===== src/rtl/bricks_pkg.sv =====
// ---------------------------------------------------------------------------
// bricks_pkg
// Shared constants and types for the brick-breaker scene pixel generator:
// screen size, brick geometry, paddle height, wall thickness and the
// scene-update FSM state type.
// ---------------------------------------------------------------------------
package bricks_pkg;

    localparam int unsigned SCREEN_W       = 640;
    localparam int unsigned SCREEN_H       = 480;

    localparam int unsigned BRICK_W        = 32;
    localparam int unsigned BRICK_H        = 16;
    localparam int unsigned BRICK_COLS     = 20;
    localparam int unsigned BRICK_ROWS     = 8;
    localparam int unsigned BRICK_MAP_BITS = 160;

    localparam int unsigned PADDLE_H       = 8;
    localparam int unsigned BORDER_W       = 8;

    typedef enum logic [1:0] {
        ST_IDLE    = 2'd0,
        ST_PENDING = 2'd1,
        ST_ACK     = 2'd2
    } upd_state_t;

    // Limit the paddle's left edge so the whole paddle stays on screen.
    function automatic logic [9:0] clamp_paddle_x(input logic [9:0] x,
                                                  input logic [9:0] x_max);
        return (x > x_max) ? x_max : x;
    endfunction

endpackage


===== src/rtl/scene_hit_test.sv =====
// ---------------------------------------------------------------------------
// scene_hit_test
// Purely combinational region evaluator: reports which scene objects cover
// pixel (i_x, i_y). Screen-range masking is left to the caller.
//
// Configuration macro: SCENE_BORDER_EN -- when defined, the playfield walls
// (left, right and top, BORDER_W pixels thick) are reported on o_border_hit;
// otherwise o_border_hit is tied low and no wall logic exists.
//
// Ports:
//   i_x, i_y         pixel coordinate under test
//   i_bricks         brick alive map, bit = row*20 + col
//   i_paddle_x       paddle left edge (already clamped)
//   i_ball_x/y       ball top-left corner
//   o_brick_hit      pixel lies on a live brick (mortar gap excluded)
//   o_paddle_hit     pixel lies on the paddle
//   o_ball_hit       pixel lies on the ball
//   o_border_hit     pixel lies on a wall (SCENE_BORDER_EN only)
// ---------------------------------------------------------------------------
module scene_hit_test
    import bricks_pkg::*;
#(
    parameter int unsigned BRICK_TOP = 32,
    parameter int unsigned PADDLE_Y  = 448,
    parameter int unsigned PADDLE_W  = 64,
    parameter int unsigned BALL_SIZE = 8
) (
    input  logic [9:0]                i_x,
    input  logic [8:0]                i_y,
    input  logic [BRICK_MAP_BITS-1:0] i_bricks,
    input  logic [9:0]                i_paddle_x,
    input  logic [9:0]                i_ball_x,
    input  logic [8:0]                i_ball_y,
    output logic                      o_brick_hit,
    output logic                      o_paddle_hit,
    output logic                      o_ball_hit,
    output logic                      o_border_hit
);

    localparam logic [10:0] BRICK_Y0  = 11'(BRICK_TOP);
    localparam logic [10:0] BRICK_Y1  = 11'(BRICK_TOP + BRICK_ROWS * BRICK_H);
    localparam logic [10:0] PADDLE_Y0 = 11'(PADDLE_Y);
    localparam logic [10:0] PADDLE_Y1 = 11'(PADDLE_Y + PADDLE_H);
    localparam logic [10:0] PADDLE_WW = 11'(PADDLE_W);
    localparam logic [10:0] BALL_WW   = 11'(BALL_SIZE);

    // All range compares are 11 bits so object right/bottom edges near the
    // screen limit do not wrap back to small coordinates.
    logic [10:0] w_x;
    logic [10:0] w_y;
    logic [6:0]  w_dy;
    logic [2:0]  w_row;
    logic [4:0]  w_col;
    logic [7:0]  w_idx;
    logic        w_alive;
    logic        w_gap;
    logic        w_brick_band;
    logic [10:0] w_pad_x;
    logic [10:0] w_ball_x;
    logic [10:0] w_ball_y;

    assign w_x   = {1'b0, i_x};
    assign w_y   = {2'b0, i_y};
    assign w_dy  = 7'(w_y - BRICK_Y0);
    assign w_row = w_dy[6:4];
    assign w_col = i_x[9:5];
    assign w_idx = ({5'd0, w_row} * 8'(BRICK_COLS)) + {3'd0, w_col};

    // Columns 20..31 only occur off-screen; keep the index inside the map.
    assign w_alive      = (w_idx < 8'(BRICK_MAP_BITS)) ? i_bricks[w_idx] : 1'b0;
    assign w_gap        = (i_x[4:0] == 5'd31) || (w_dy[3:0] == 4'd15);
    assign w_brick_band = (w_y >= BRICK_Y0) && (w_y < BRICK_Y1);
    assign o_brick_hit  = w_brick_band && w_alive && !w_gap;

    assign w_pad_x      = {1'b0, i_paddle_x};
    assign o_paddle_hit = (w_x >= w_pad_x) && (w_x < w_pad_x + PADDLE_WW) &&
                          (w_y >= PADDLE_Y0) && (w_y < PADDLE_Y1);

    assign w_ball_x     = {1'b0, i_ball_x};
    assign w_ball_y     = {2'b0, i_ball_y};
    assign o_ball_hit   = (w_x >= w_ball_x) && (w_x < w_ball_x + BALL_WW) &&
                          (w_y >= w_ball_y) && (w_y < w_ball_y + BALL_WW);

`ifdef SCENE_BORDER_EN
    assign o_border_hit = (w_x < 11'(BORDER_W)) ||
                          (w_x >= 11'(SCREEN_W - BORDER_W)) ||
                          (w_y < 11'(BORDER_W));
`else
    assign o_border_hit = 1'b0;
`endif

endmodule


===== src/rtl/scene_pixel_gen.sv =====
// ---------------------------------------------------------------------------
// scene_pixel_gen
// Brick-breaker scene renderer: a two-stage pipeline that decides whether a
// streamed pixel is lit, using a shadow copy of the scene that is swapped
// only at frame boundaries through an update_req / update_ack handshake.
//
// Configuration macro: SCENE_BORDER_EN -- lights the playfield walls
// (x < 8, x >= 632, y < 8); the default build leaves them dark.
//
// Ports:
//   clock, reset     rising-edge clock, asynchronous active-high reset
//   frame_start      one-cycle pulse before a frame's first active pixel
//   pix_valid        qualifies pix_x / pix_y
//   pix_x, pix_y     pixel coordinate
//   bricks           brick alive map (bit = row*20 + col)
//   paddle_x         paddle left edge
//   ball_x, ball_y   ball top-left corner
//   update_req       level request to adopt the scene inputs
//   update_ack       one-cycle pulse when the scene has been adopted
//   pix_valid_o      qualifies pix_on, two cycles after the input sample
//   pix_on           pixel lit
// ---------------------------------------------------------------------------
module scene_pixel_gen
    import bricks_pkg::*;
#(
    parameter int unsigned BRICK_TOP = 32,
    parameter int unsigned PADDLE_Y  = 448,
    parameter int unsigned PADDLE_W  = 64,
    parameter int unsigned BALL_SIZE = 8
) (
    input  logic                      clock,
    input  logic                      reset,
    input  logic                      frame_start,
    input  logic                      pix_valid,
    input  logic [9:0]                pix_x,
    input  logic [8:0]                pix_y,
    input  logic [BRICK_MAP_BITS-1:0] bricks,
    input  logic [9:0]                paddle_x,
    input  logic [9:0]                ball_x,
    input  logic [8:0]                ball_y,
    input  logic                      update_req,
    output logic                      update_ack,
    output logic                      pix_valid_o,
    output logic                      pix_on
);

    localparam logic [9:0] PADDLE_X_MAX = 10'(SCREEN_W - PADDLE_W);

    upd_state_t r_state;
    upd_state_t w_state_next;
    logic       w_capture;

    logic [BRICK_MAP_BITS-1:0] r_bricks;
    logic [9:0]                r_paddle_x;
    logic [9:0]                r_ball_x;
    logic [8:0]                r_ball_y;

    logic       r_s1_valid;
    logic [9:0] r_s1_x;
    logic [8:0] r_s1_y;
    logic [3:0] r_s1_hits;
    logic [3:0] w_hits;

    // ---------------- scene update FSM ----------------
    always_ff @(posedge clock or posedge reset) begin
        if (reset) begin
            r_state <= ST_IDLE;
        end else begin
            r_state <= w_state_next;
        end
    end

    // A request that meets frame_start in the same cycle skips PENDING.
    always_comb begin
        w_state_next = r_state;
        w_capture    = 1'b0;
        case (r_state)
            ST_IDLE: begin
                if (update_req) begin
                    if (frame_start) begin
                        w_state_next = ST_ACK;
                        w_capture    = 1'b1;
                    end else begin
                        w_state_next = ST_PENDING;
                    end
                end
            end
            ST_PENDING: begin
                if (frame_start) begin
                    w_state_next = ST_ACK;
                    w_capture    = 1'b1;
                end
            end
            ST_ACK:  w_state_next = ST_IDLE;
            default: w_state_next = ST_IDLE;
        endcase
    end

    assign update_ack = (r_state == ST_ACK);

    // ---------------- shadow scene ----------------
    always_ff @(posedge clock or posedge reset) begin
        if (reset) begin
            r_bricks   <= '0;
            r_paddle_x <= '0;
            r_ball_x   <= '0;
            r_ball_y   <= '0;
        end else if (w_capture) begin
            r_bricks   <= bricks;
            r_paddle_x <= clamp_paddle_x(paddle_x, PADDLE_X_MAX);
            r_ball_x   <= ball_x;
            r_ball_y   <= ball_y;
        end
    end

    // ---------------- stage 1: region hits ----------------
    scene_hit_test #(
        .BRICK_TOP (BRICK_TOP),
        .PADDLE_Y  (PADDLE_Y),
        .PADDLE_W  (PADDLE_W),
        .BALL_SIZE (BALL_SIZE)
    ) u_hit (
        .i_x          (pix_x),
        .i_y          (pix_y),
        .i_bricks     (r_bricks),
        .i_paddle_x   (r_paddle_x),
        .i_ball_x     (r_ball_x),
        .i_ball_y     (r_ball_y),
        .o_brick_hit  (w_hits[0]),
        .o_paddle_hit (w_hits[1]),
        .o_ball_hit   (w_hits[2]),
        .o_border_hit (w_hits[3])
    );

    always_ff @(posedge clock or posedge reset) begin
        if (reset) begin
            r_s1_valid <= 1'b0;
            r_s1_x     <= '0;
            r_s1_y     <= '0;
            r_s1_hits  <= '0;
        end else begin
            r_s1_valid <= pix_valid;
            r_s1_x     <= pix_x;
            r_s1_y     <= pix_y;
            r_s1_hits  <= w_hits;
        end
    end

    // ---------------- stage 2: combine and mask off-screen ----------------
    always_ff @(posedge clock or posedge reset) begin
        if (reset) begin
            pix_valid_o <= 1'b0;
            pix_on      <= 1'b0;
        end else begin
            pix_valid_o <= r_s1_valid;
            pix_on      <= r_s1_valid && (|r_s1_hits) &&
                           (r_s1_x < 10'(SCREEN_W)) && (r_s1_y < 9'(SCREEN_H));
        end
    end

endmodule


===== config.mk =====
export PLATFORM = asap7
export DESIGN_NAME = scene_pixel_gen
export DESIGN_NICKNAME = d
export VERILOG_FILES = /design/src/rtl/bricks_pkg.sv /design/src/rtl/scene_hit_test.sv /design/src/rtl/scene_pixel_gen.sv
export SDC_FILE = /design/constraint.sdc
export NUM_CORES = 1
export LEC_CHECK = 0
export ABC_AREA = 1
export BUFFER_PORTS_ARGS = -buffer_cell BUFx2_ASAP7_75t_R
export CORE_UTILIZATION = 58
export CORNER = TC
export DETAILED_ROUTE_END_ITERATION = 12
export HOLD_SLACK_MARGIN = 2.0
export PLACE_DENSITY = 0.83
export SKIP_CTS_REPAIR_TIMING = 1
export SYNTH_ARGS = -nofsm -noshare
export SYNTH_HDL_FRONTEND = slang
export SYNTH_SLANG_ARGS = --single-unit

===== constraint.sdc =====
# times in ps, capacitances in fF
create_clock -name clock -period 710 [get_ports clock]
set_input_delay 106.5 -clock clock [delete_from_list [all_inputs] [get_ports clock]]
set_output_delay 106.5 -clock clock [all_outputs]
set_load 1 [all_outputs]

Yosys cells after proc, flatten, opt, wreduce, memory -nomap -nowiden
Cells that the tools add are included.

word-level totals
  bits in registers = 216
  input port bits = 213
  output and inout port bits = 3
  logic and storage cells = 66

cells by class
  $add $sub $neg = 5
  multipliers = 1
  order comparisons = 15
  eq/ne operators = 6
  multiplexer cells = 11
  reduce and logical (&&, ||, !) cells = 17

operators with widths
  kind                     number
  $lt A10 B11 Y1           2
  $ge A10 B10 Y1           2
  $lt A9 B9 Y1 const B     2
  $logic_and A1 B1 Y1      12
  $add A10 B4 Y11 const B  1
  $add A10 B7 Y11 const B  1
  $add A9 B4 Y10 const B   1
  $gt A10 B10 Y1 const B   1
  $lt A10 B10 Y1 const B   1
  $lt A9 B10 Y1            1
  $mux W10                 1
  $ge A9 B6 Y1 const B     1
  $ge A9 B9 Y1             1
  $ge A9 B9 Y1 const B     1
  $lt A8 B9 Y1 const B     1
  $lt A9 B8 Y1 const B     1
  $add A8 B5 Y8            1
  $bmux W1 S8              1
  $lt A8 B8 Y1 const B     1
  $sub A7 B6 Y7 const B    1
  $mul A3 B3 Y6 const B    1
  $mux W2                  3
  $eq A5 B5 Y1 const B     1
  $eq A4 B4 Y1 const B     1
  other kinds (11)         15

Longest topological paths before layout
Gate-level depths: netlist (run 1).

  word-level depth = 8
  mapped depth = 12
  depth with buffers taken out = 11

Cells and area by module
Synthesis (run 1) repeated with hierarchy kept, for this count alone.

unflattened totals
  cells, all modules = 1420
  area total of the unflattened synthesis = 185.049 µm²

modules (own cells, without submodules)
  module           instances  cells each  area each (µm²)  sequential area each (µm²)
  scene_pixel_gen  1          852         128.085          77.711
  scene_hit_test   1          568         56.964           0.000

Worst setup path before layout (run 1)
Ideal clock, no wire load.

  path type = input port to flip-flop
  from = input port pix_y[5]
  to = register r_s1_hits[0]
  library setup time = 23.7 ps
  arrival = 401.6 ps
  data required time = 686.3 ps
  setup slack = 284.7 ps
  stages on the path = 12
  buffers on the path = 3
  cell sequence = BUFx2 > INVx1 > FAx1 > BUFx3 > INVx1 > BUFx3 > OAI21x1 > OAI21x1 > NOR2x1 > OAI21x1 > NOR2x1 > NOR3x1

between the ends
  cells in the longest elaborated chain, start to end = 8
  elaborated cells between the ends (all ways) = 12
  those cells by class = add/sub: 2; mul: 1; order compare: 3; mux: 3; reduce/logical: 3

RTL lines
  item                                line                    text
  from (decl)                         scene_pixel_gen.sv:36   input logic [8:0] pix_y,
  $sub A7 B6 Y7                       scene_hit_test.sv:64    assign w_dy = 7'(w_y - BRICK_Y0);
  $mul A3 B3 Y6                       scene_hit_test.sv:67    assign w_idx = ({5'd0, w_row} * 8'(BRICK_COLS)) + {3'd0, w_col};
  $add A8 B5 Y8                       scene_hit_test.sv:67
  $bmux W1 S8                         scene_hit_test.sv:70    assign w_alive = (w_idx < 8'(BRICK_MAP_BITS)) ? i_bricks[w_idx] : 1'b0;
  $mux W1 (implied by the code)       scene_hit_test.sv:70
  $mux W1                             scene_hit_test.sv:70
  $logic_and A1 B1 Y1 * (2 in a row)  scene_hit_test.sv:73    assign o_brick_hit = w_brick_band && w_alive && !w_gap;
  named net u_hit.o_brick_hit         scene_hit_test.sv:34    output logic o_brick_hit,
  to (signal assigned)                scene_pixel_gen.sv:145  r_s1_hits <= w_hits;
  to (decl)                           scene_pixel_gen.sv:61   logic [3:0] r_s1_hits;

The timed path passes the listed nets; every way through them passes the cells marked *. The select of a mux whose other input is x is not followed.
A chain may end at the register's enable or synchronous reset.

Final worst setup path (run 1)
  from = register r_state[1]
  to = register r_bricks[128]

between the ends
  cells in the longest elaborated chain, start to end = 2
  elaborated cells between the ends (all ways) = 3
  those cells by class = eq/ne: 1; mux: 1; reduce/logical: 1

RTL lines
  item                                                     line                    text
  from (decl)                                              scene_pixel_gen.sv:49   upd_state_t r_state;
  from (signal assigned)                                   scene_pixel_gen.sv:69   r_state <= w_state_next;
  $eq A2 B1 Y1 / $logic_not A2 Y1 (equally long branches)  scene_pixel_gen.sv:77   case (r_state)
  $pmux W1 S2 *                                            scene_pixel_gen.sv:77
  to (signal assigned)                                     scene_pixel_gen.sv:109  r_bricks <= bricks;
  to (decl)                                                scene_pixel_gen.sv:53   logic [BRICK_MAP_BITS-1:0] r_bricks;

Every way passes the cells marked *; elsewhere a longest branch is shown, timed or not.

==> results.ini, run 1 <==
[grt]
grt_max_degree=171
grt_pass1_wl_mm=6.009
grt.overflow.total=0
grt_pass1_vias=11690
grt_usage_pct=12.58

[detailed_routing]
drc=0
drt_iter0_markers=379
wirelength_mm=3.846
wl_m4_um=526
wl_per_cell_um=2.183
vias=12540
viasPerCell=7.114
drtAntennaViolNets=0
first_pass_iters=3
drt-m2-wl_mm=1.215
m3WireLength_mm=1.915

[job]
cap_violations=0

[setup_path]
cpPeakStageDelay_ps=82
cp-startpoint=r_state[1]
critPathKind=flip-flop to flip-flop
end_kind=flip-flop
crit_path_top_delay_cell=AND2x2
required_ps=787
crit_chain=AND2x2 > AND2x2 > BUFx10 > BUFx24 > NOR2x1 > AO21x1
crit_arrival_ps=554
r2r_slack_ps=232
timing.rr.start=r_state[1]
crit_fanout=99
critPathLaunchType=flip-flop
crit_top_cell=AND2x2

[final_layout]
stdcell_area_sq_um=204.8
multiInputGateArea_sq_um=85.32
fin_util_pct=69.67
diodes=0
ff_latch_area_sq_um=77.33
drive_above_1_share_pct=22.43
nFillCells=1484
area_growth_syn_to_layout_pct=17.83
nets=1833

[sta]
min_period_over_period_pct=67.28
setup_tns_ps=0
setup_viol=0
slew_headroom_pct=-18.71
holdWs_ps=14.28
worstMarginPinSlew_ps=379.9
rsz0062_at_grt=no
drv_slew=75
clock_skew_ps=9.328
period_needed_ps=477.7
finalHoldViolations=0
max_freq_mhz=2093

[die]
die_width_um=19.31
die_h_um=19.31
die-area_sq_um=372.9
start_util_pct=59.13
fp-row-count=63
pin_count=216
core-area_sq_um=293.9

[clocking]
cts.sinks=204
cts_buffers=26
insertion_delay_ps=102
clk_pin_slew_worst_paths_ps=16
root_buffer=BUFx4
tritoncts=built
clockBufferDepth=3
htreeDepth=1

[synth]
synth_cells=1243
yosys_warnings=1
syn_area_sq_um=173.8
ys_ff_latch=204
synth.distinct_cells=36
avgSynthCellArea_sq_um=0.1398
yosysSeqAreaShare_pct=44.50

[place]
place_area_sq_um=196.7
dpl.hpwl_mm=2.750
numPortBuffers=215
globalplace.congestion=0.5599

[power]
leakagePower_nw=124.3
ir_worst_vdd_mv=2.273
cellPowerDensity_mw_per_mm2=5092
power.total_mw=1.043

[run_status]
violations=max-slew violations
status=complete, but fails checks

[hold_path]
hold_path.class=input pin to flip-flop
min_from=pix_y[8]

-- critical path: cells and delay by family (launching register included) --
family / cells / cell delay, ps
and+or+nand+nor: 3 / 166
DFF: 1 / 67
AOI/OAI and AO/OA: 1 / 23
buffers and inverters: 2 / 99
-- metal layers --
layer | track usage, % | vias up | part of all wire [%]
M7 | 0 | - | 0
M1 | - | 4660 | -
M3 | 25.76 | 935 | 50
M5 | 3.616 | 0 | 4.9
M6 | 0 | 0 | 0
M4 | 3.543 | 164 | 14
M2 | 28.97 | 6776 | 32
-- cell families (layout without fill, tap and decap cells) --
kind of cell / count (synthesis) / count (layout) / synth area share, %
AOI/OAI and AO/OA: 420 / 420 / 25.32
adders and majority gates: 12 / 12 / 0.9899
and+or+nand+nor: 399 / 399 / 20.48
DFF: 204 / 204 / 44.50
xor gates and xnor gates: 25 / 25 / 2.307
buffers and inverters: 182 / 372 / 6.384
other: 1 / 204 / 0.02517
-- sequential cells by signal, indices dropped and copies added (netlist names) --
register / flops
r_state: 2
r_ball_x: 10
pix_valid_o: 1
r_s1_x: 3
r_s1_hits: 3
r_paddle_x: 10
r_ball_y: 9
pix_on: 1
r_s1_y: 4
r_s1_valid: 1
r_bricks: 160
-- final cells by class --
class | count | share of cell area [%]
tie | 204 | 4.357
sequential | 204 | 37.76
clock inverter | 2 | 0.2065
multi-input combinational | 856 | 41.67
clock buffer | 44 | 3.475
timing repair buffer | 228 | 8.580
inverter | 98 | 2.157
tap | 126 | 1.794
-- final timing paths --
path | to | depth (start not counted)
min reg2reg | pix_valid_o | 1
min in group asynchronous | r_paddle_x[4] | 2
max reg2reg | r_bricks[128] | 6
min | r_s1_y[8] | 1
max in group asynchronous | r_bricks[3] | 3
max | r_bricks[128] | 6
-- cells in the final DEF, fill, tap and decap left out, drive strengths merged, types with 2 or more instances in the layout --
cell type and count:
AND4 5, XOR2 15, MAJ 10, AO21 226
XNOR2 10, AO22 3, OR4 3, BUF 272
AOI221 3, AND2 35, AOI22 4, OR2 4
AOI21 58, OAI21 87, FA 2, NAND3 4
OA21 13, NAND2 68, NOR3 3, INV 99
DFFASRHQN 204, TIEHI 204, OR3 3, NOR2 218
AND3 54, AOI211 23
-- through the flow --
stage | worst slack (ps) | cells
global placement | 220.1 | 1714
floorplan | 44.10 | 1446
detailed placement | 219.7 | 1714
finish | 232.3 | 1762
global route | 271.8 | 1762
CTS | 300.2 | 1760
-- power by group --
part	internal [mW]	switching (mW)
registers	0.358	0.0512
clock network	0.192	0.125
logic	0.147	0.170
total	0.696	0.346
-- cells in the mapped netlist --
cell type | number | area (sq um)
DFFASRHQNx1 | 204 | 77.33
XOR2x2 | 15 | 2.406
AO32x1 | 1 | 0.1166
OR4x1 | 3 | 0.3062
AOI22x1 | 4 | 0.5832
FAx1 | 2 | 0.4082
OAI22x1 | 1 | 0.1458
NOR3x1 | 3 | 0.4811
BUFx3 | 14 | 1.225
OR3x1 | 3 | 0.2624
AO21x1 | 226 | 19.77
INVx1 | 94 | 4.112
INVx3 | 1 | 0.07290
AOI211x1 | 23 | 4.024
AND3x1 | 54 | 4.724
BUFx12f | 1 | 0.2624
AND2x2 | 35 | 3.062
INVx2 | 3 | 0.1750
NAND2x1 | 68 | 5.949
AND5x1 | 1 | 0.1166
OAI21x1 | 87 | 10.15
BUFx2 | 66 | 4.811
AND4x1 | 5 | 0.5103
AOI21x1 | 58 | 6.765
NOR2x1 | 218 | 19.07
XNOR2x2 | 10 | 1.604
AOI221x1 | 3 | 0.6124
MAJx2 | 10 | 1.312
AO22x1 | 3 | 0.3937
OA211x2 | 1 | 0.1166
BUFx6f | 3 | 0.4374
TIEHIx1 | 1 | 0.04374
NAND3x1 | 4 | 0.6415
OA21x2 | 13 | 1.327
OR2x2 | 4 | 0.3499
OR5x1 | 1 | 0.1166
Power figures use the tool's default switching activity.
==> run 2: changes to the inputs <==
==> constraint.sdc (replaced) <==
# times in ps, capacitances in fF
create_clock -name clock -period 485 [get_ports clock]
set_input_delay 72.75 -clock clock [delete_from_list [all_inputs] [get_ports clock]]
set_output_delay 72.75 -clock clock [all_outputs]
set_load 1 [all_outputs]
==> run 2 against run 1 <==
The run now ends clean. Die area unchanged. Register-to-register slack worse by 87 ps. First-iteration DRC count down 7.4%. Highest routed layer unchanged.
==> results.ini, run 2 (synthesized netlist as in run 1, its figures left out) <==
[run_status]
status=complete, no violations

[place]
globalplace.congestion=0.5527
numPortBuffers=215
placed_cells=1723
dpl.hpwl_mm=2.784

[clocking]
clockBufferDepth=3
root_buffer=BUFx4
clk_pin_slew_worst_paths_ps=16
tritoncts=built
htreeDepth=1
cts_buffers=26
insertion_delay_ps=100
cts.sinks=204

[power]
pwr-share-seq_pct=39.5
p_int_mw=1.005
swShare_pct=33.69
ir_worst_vdd_mv=3.010
p_clk_share_pct=28.2
leakagePower_nw=134.2
cellPowerDensity_mw_per_mm2=7016
p_sw_mw=0.5104
power_frac_comb_pct=32.3

[sta]
holdWs_ps=6.517
rsz0062_at_grt=no
setup_viol=0
clock_skew_ps=7.407
worstMarginPinSlew_ps=315.4
slew_headroom_pct=1.444
drv_slew=0
period_needed_ps=339.9
setup_tns_ps=0
min_period_over_period_pct=70.09
max_freq_mhz=2942
finalHoldViolations=0

[final_layout]
max_flop_register=r_bricks
drive_above_1_share_pct=29.66
final_cells=1930
nets=2003
largest_reg_flops=160
final_common_cell=BUFx2
layout_common_cells=388 x BUFx2, 226 x AO21x1, 218 x NOR2x1
reg.largest.list=r_bricks: 160 flops, r_ball_x: 10 flops, r_paddle_x: 10 flops
area_growth_syn_to_layout_pct=24.26
fin_util_pct=73.47
diodes=0

[die]
die_width_um=19.31
pin_count=216
core-area_sq_um=293.9
start_util_pct=59.13
die_h_um=19.31
fp-row-count=63
die-area_sq_um=372.9

[detailed_routing]
wl_per_cell_um=2.110
drtAntennaViolNets=0
first_pass_iters=4
wirelength_mm=4.073
drt_iter0_markers=351
drc=0
vias=13410
viasPerCell=6.950

[grt]
grt.overflow.total=0
grt_max_degree=115
grt_pass1_wl_mm=5.957
grt_usage_pct=12.42
grt_pass1_vias=11950

[hold_path]
hold_path.class=input pin to flip-flop
min_from=pix_x[8]
hold_depth=2
min_delay_worst_endpoint=r_s1_x[8]

[setup_path]
crit_path_top_delay_cell=DFFASRHQNx1
crit_fanout=104
cpPeakStageDelay_ps=61
critPathLaunchType=flip-flop
critPathKind=flip-flop to flip-flop
crit_arrival_ps=430
crit_chain=INVx1 > OR2x2 > AND2x2 > BUFx6f > NOR2x1 > AO21x1
end_kind=flip-flop
cp_num_buf_inv=2
required_ps=575
timing.rr.start=r_state[0]
r2r_slack_ps=145
critical-path-top-delay-family=simple AND/OR/NAND/NOR gates
worst_r2r_path_depth=6
rr_endpoint=r_bricks[157]

[job]
cap_violations=0

[run 2: worst max path at each step]
stage | startpoint | to | cells after the start
6_report | r_state[0] | r_bricks[157] | 6
5_1_grt | r_state[0] | r_bricks[139] | 6
4_1_cts | r_state[0] | r_paddle_x[5] | 6
3_5_place_dp | pix_y[4] | r_s1_hits[0] | 11
3_3_place_gp | pix_y[4] | r_s1_hits[0] | 11
2_1_floorplan | pix_y[5] | r_s1_hits[0] | 12
[run 2: power by group through the flow]
| stage | clock network (mW) | logic (mW) | registers (mW) |
|---|---|---|---|
| 6_report | 0.427 | 0.489 | 0.599 |
| 5_1_grt | 0.442 | 0.513 | 0.603 |
| 4_1_cts | 0.427 | 0.463 | 0.598 |
| 3_5_place_dp | 0 | 0.461 | 0.606 |
| 3_3_place_gp | 0 | 0.455 | 0.604 |
| 2_1_floorplan | 0 | 0.397 | 0.596 |
[run 2: layer usage]
metal,share of wire [%],vias up,GRT usage (%),routed length (um)
M7,0,-,0,0
M6,0,0,0,0
M5,4.2,0,3.237,172
M4,13,171,3.213,544
M3,51,1084,25.79,2072
M2,32,7160,28.69,1283
M1,-,4998,-,-
[run 2: through the flow]
step	area (sq um)	power [mW]	worst slack [ps]
after global routing	216.0	1.558	140.5
after floorplan	182.7	0.9927	93.44
after CTS	204.1	1.487	171.1
after detailed placement	197.5	1.066	80.71
after global placement	197.5	1.059	87.23
final	216.0	1.515	145.1
[run 2: worst register-to-register path, delay by kind of cell (launching register included)]
kind                   cells  stage delay (ps)
AND/OR/NAND/NOR            3              181
flip-flops                 1               61
AO/OA/AOI/OAI              1               30
buffers and inverters      2               57
[run 2: cell type report]
type,count,area (sq um)
inverter,98,4.432
clock inverter,1,0.07290
clock buffer,43,6.474
tie,204,8.923
fill,1382,77.97
multi-input combinational,856,85.32
tap,126,3.674
sequential,204,77.33
timing repair buffer,398,29.73
==> run 3: changes to the inputs <==
--- a/config.mk
+++ b/config.mk
@@ -7,11 +7,11 @@
 export LEC_CHECK = 0
 export ABC_AREA = 1
 export BUFFER_PORTS_ARGS = -buffer_cell BUFx2_ASAP7_75t_R
-export CORE_UTILIZATION = 58
+export CORE_UTILIZATION = 52
 export CORNER = TC
 export DETAILED_ROUTE_END_ITERATION = 12
 export HOLD_SLACK_MARGIN = 2.0
-export PLACE_DENSITY = 0.83
+export PLACE_DENSITY = 0.78
 export SKIP_CTS_REPAIR_TIMING = 1
 export SYNTH_ARGS = -nofsm -noshare
 export SYNTH_HDL_FRONTEND = slang
==> constraint.sdc (replaced) <==
# times in ps, capacitances in fF
create_clock -name clock -period 290 [get_ports clock]
set_input_delay 43.5 -clock clock [delete_from_list [all_inputs] [get_ports clock]]
set_output_delay 43.5 -clock clock [all_outputs]
set_load 1 [all_outputs]
==> run 3 against run 2 <==
The flow now finishes with violations (negative hold slack, negative setup slack). Sequential power rose by 67%. Clock skew rose by 3.2 ps. Setup slack got worse by 150 ps. Die area rose by 10%. Clock power rose by 78%. Total power rose by 81%. Register-to-register slack got worse by 150 ps. Sequential share of layout area fell by 3.6 points. Global-route usage fell by 0.59 points. Fmax rose by 14%. Worst hold slack got worse by 42 ps. Non-clock buffer count rose by 263. Critical path type unchanged.
==> results.ini, run 3 (synthesized netlist as in run 1, its figures left out) <==
[sta]
holdWs_ps=-35.17
setup_ws_ps=-7.270
finalHoldViolations=116
worstMarginPinSlew_ps=123.3
min_period_over_period_pct=102.5
setup_viol=7
drv_slew=0
setup_tns_ps=-19.34
period_needed_ps=297.3
slew_headroom_pct=61.47
max_freq_mhz=3364
clock_skew_ps=10.58

[grt]
grt_pass1_wl_mm=6.250
grt_max_degree=93
grt_usage_pct=11.83
grt_pass1_vias=12300
grt.overflow.total=0

[detailed_routing]
wirelength_mm=4.719
first_pass_iters=4
wl_per_cell_um=2.143
highest_layer=M5
viasPerCell=6.713
wl_m4_um=591
drc=0
m3WireLength_mm=2.505
drt_iter0_markers=315
vias=14780
drtAntennaViolNets=0
drt-m2-wl_mm=1.427

[clocking]
cts_buffers=26
insertion_delay_ps=105
tritoncts=built
cts.sinks=204
clockBufferDepth=3
clk_pin_slew_worst_paths_ps=16
htreeDepth=1
root_buffer=BUFx4

[final_layout]
largest_reg_flops=160
nets=2266
area_growth_syn_to_layout_pct=38.21
max_flop_register=r_bricks
final_cells=2202
final_common_cell=BUFx2
diodes=0
stdcell_area_sq_um=240.2
drive_above_1_share_pct=39.51
layout_common_cells=589 x BUFx2, 226 x AO21x1, 204 x DFFASRHQNx1, 204 x TIEHIx1, 203 x NOR2x1
reg.largest.list=r_bricks: 160 flops, r_ball_x: 10 flops, r_paddle_x: 10 flops

[power]
power.total_mw=2.741
ir_worst_vdd_mv=3.727
cellPowerDensity_mw_per_mm2=11410
leakagePower_nw=160.7

[setup_path]
critPathLaunchType=flip-flop
end_kind=flip-flop
required_ps=373
cp-startpoint=r_state[1]
critPathKind=flip-flop to flip-flop
crit_fanout=36
crit_arrival_ps=381
timing.rr.start=r_state[1]

[job]
cap_violations=0

[die]
die_h_um=20.28
fp-row-count=67
pin_count=216
core-area_sq_um=330.2
die_width_um=20.28
die-area_sq_um=411.3
start_util_pct=52.64

[place]
place_area_sq_um=204.5
dpl.hpwl_mm=3.011
numPortBuffers=215
globalplace.congestion=0.5700
placed_cells=1785
post-place-ws_ps=-37.64

[run_status]
violations=negative hold slack, negative setup slack
status=complete, but fails checks

[hold_path]
hold_path.class=input pin to flip-flop
min_from=bricks[30]

[run 3: report_power, final]
part	total (mW)	switching (mW)	leakage, nW	internal, mW
sequential	1.00	0.129	34.8	0.875
clock	0.759	0.316	9.37	0.443
combinational	0.978	0.483	116	0.495
[run 3: through the flow]
step	util [%]	hold WS (ps)
2_1_floorplan	-	33.12
3_3_place_gp	61.92	49.34
3_5_place_dp	61.92	49.05
4_1_cts	64.17	-59.68
5_1_grt	72.75	-40.30
6_report	72.75	-35.17
[run 3: layout make-up]
cell class,count,area (sq um)
Fill cell,1456,89.97
Multi-Input combinational cell,856,86.26
Sequential cell,204,77.33
Timing Repair Buffer,661,51.85
Tie cell,204,8.923
Clock buffer,43,6.736
Inverter,98,4.534
Tap cell,134,3.907
Clock inverter,2,0.6707
[run 3: worst max-delay path, stage by stage, from the launching register on]
cell	delay, ps
DFFASRHQNx1	66
AND2x2	31
AND2x4	26
BUFx3	23
BUFx6f	24
BUFx6f	36
NOR2x1	20
AO21x1	20
BUFx2	19
[run 3: path summary, 6_finish.rpt]
kind | to | slack, ps | depth (start not counted)
setup / recovery | r_bricks[64] | -7 | 8
hold / removal | r_bricks[30] | -35 | 2
setup reg to reg | r_bricks[64] | -7 | 8
hold reg to reg | pix_valid_o | 51 | 1
max in group asynchronous | r_paddle_x[9] | 184 | 6
min in group asynchronous | r_paddle_x[3] | 6 | 5
[run 3: metal layers]
metal	vias to the layer above	track usage (%)
M1	5525	-
M2	7911	26.56
M3	1171	24.79
M4	175	3.257
M5	0	3.250
M6	0	0
M7	-	0
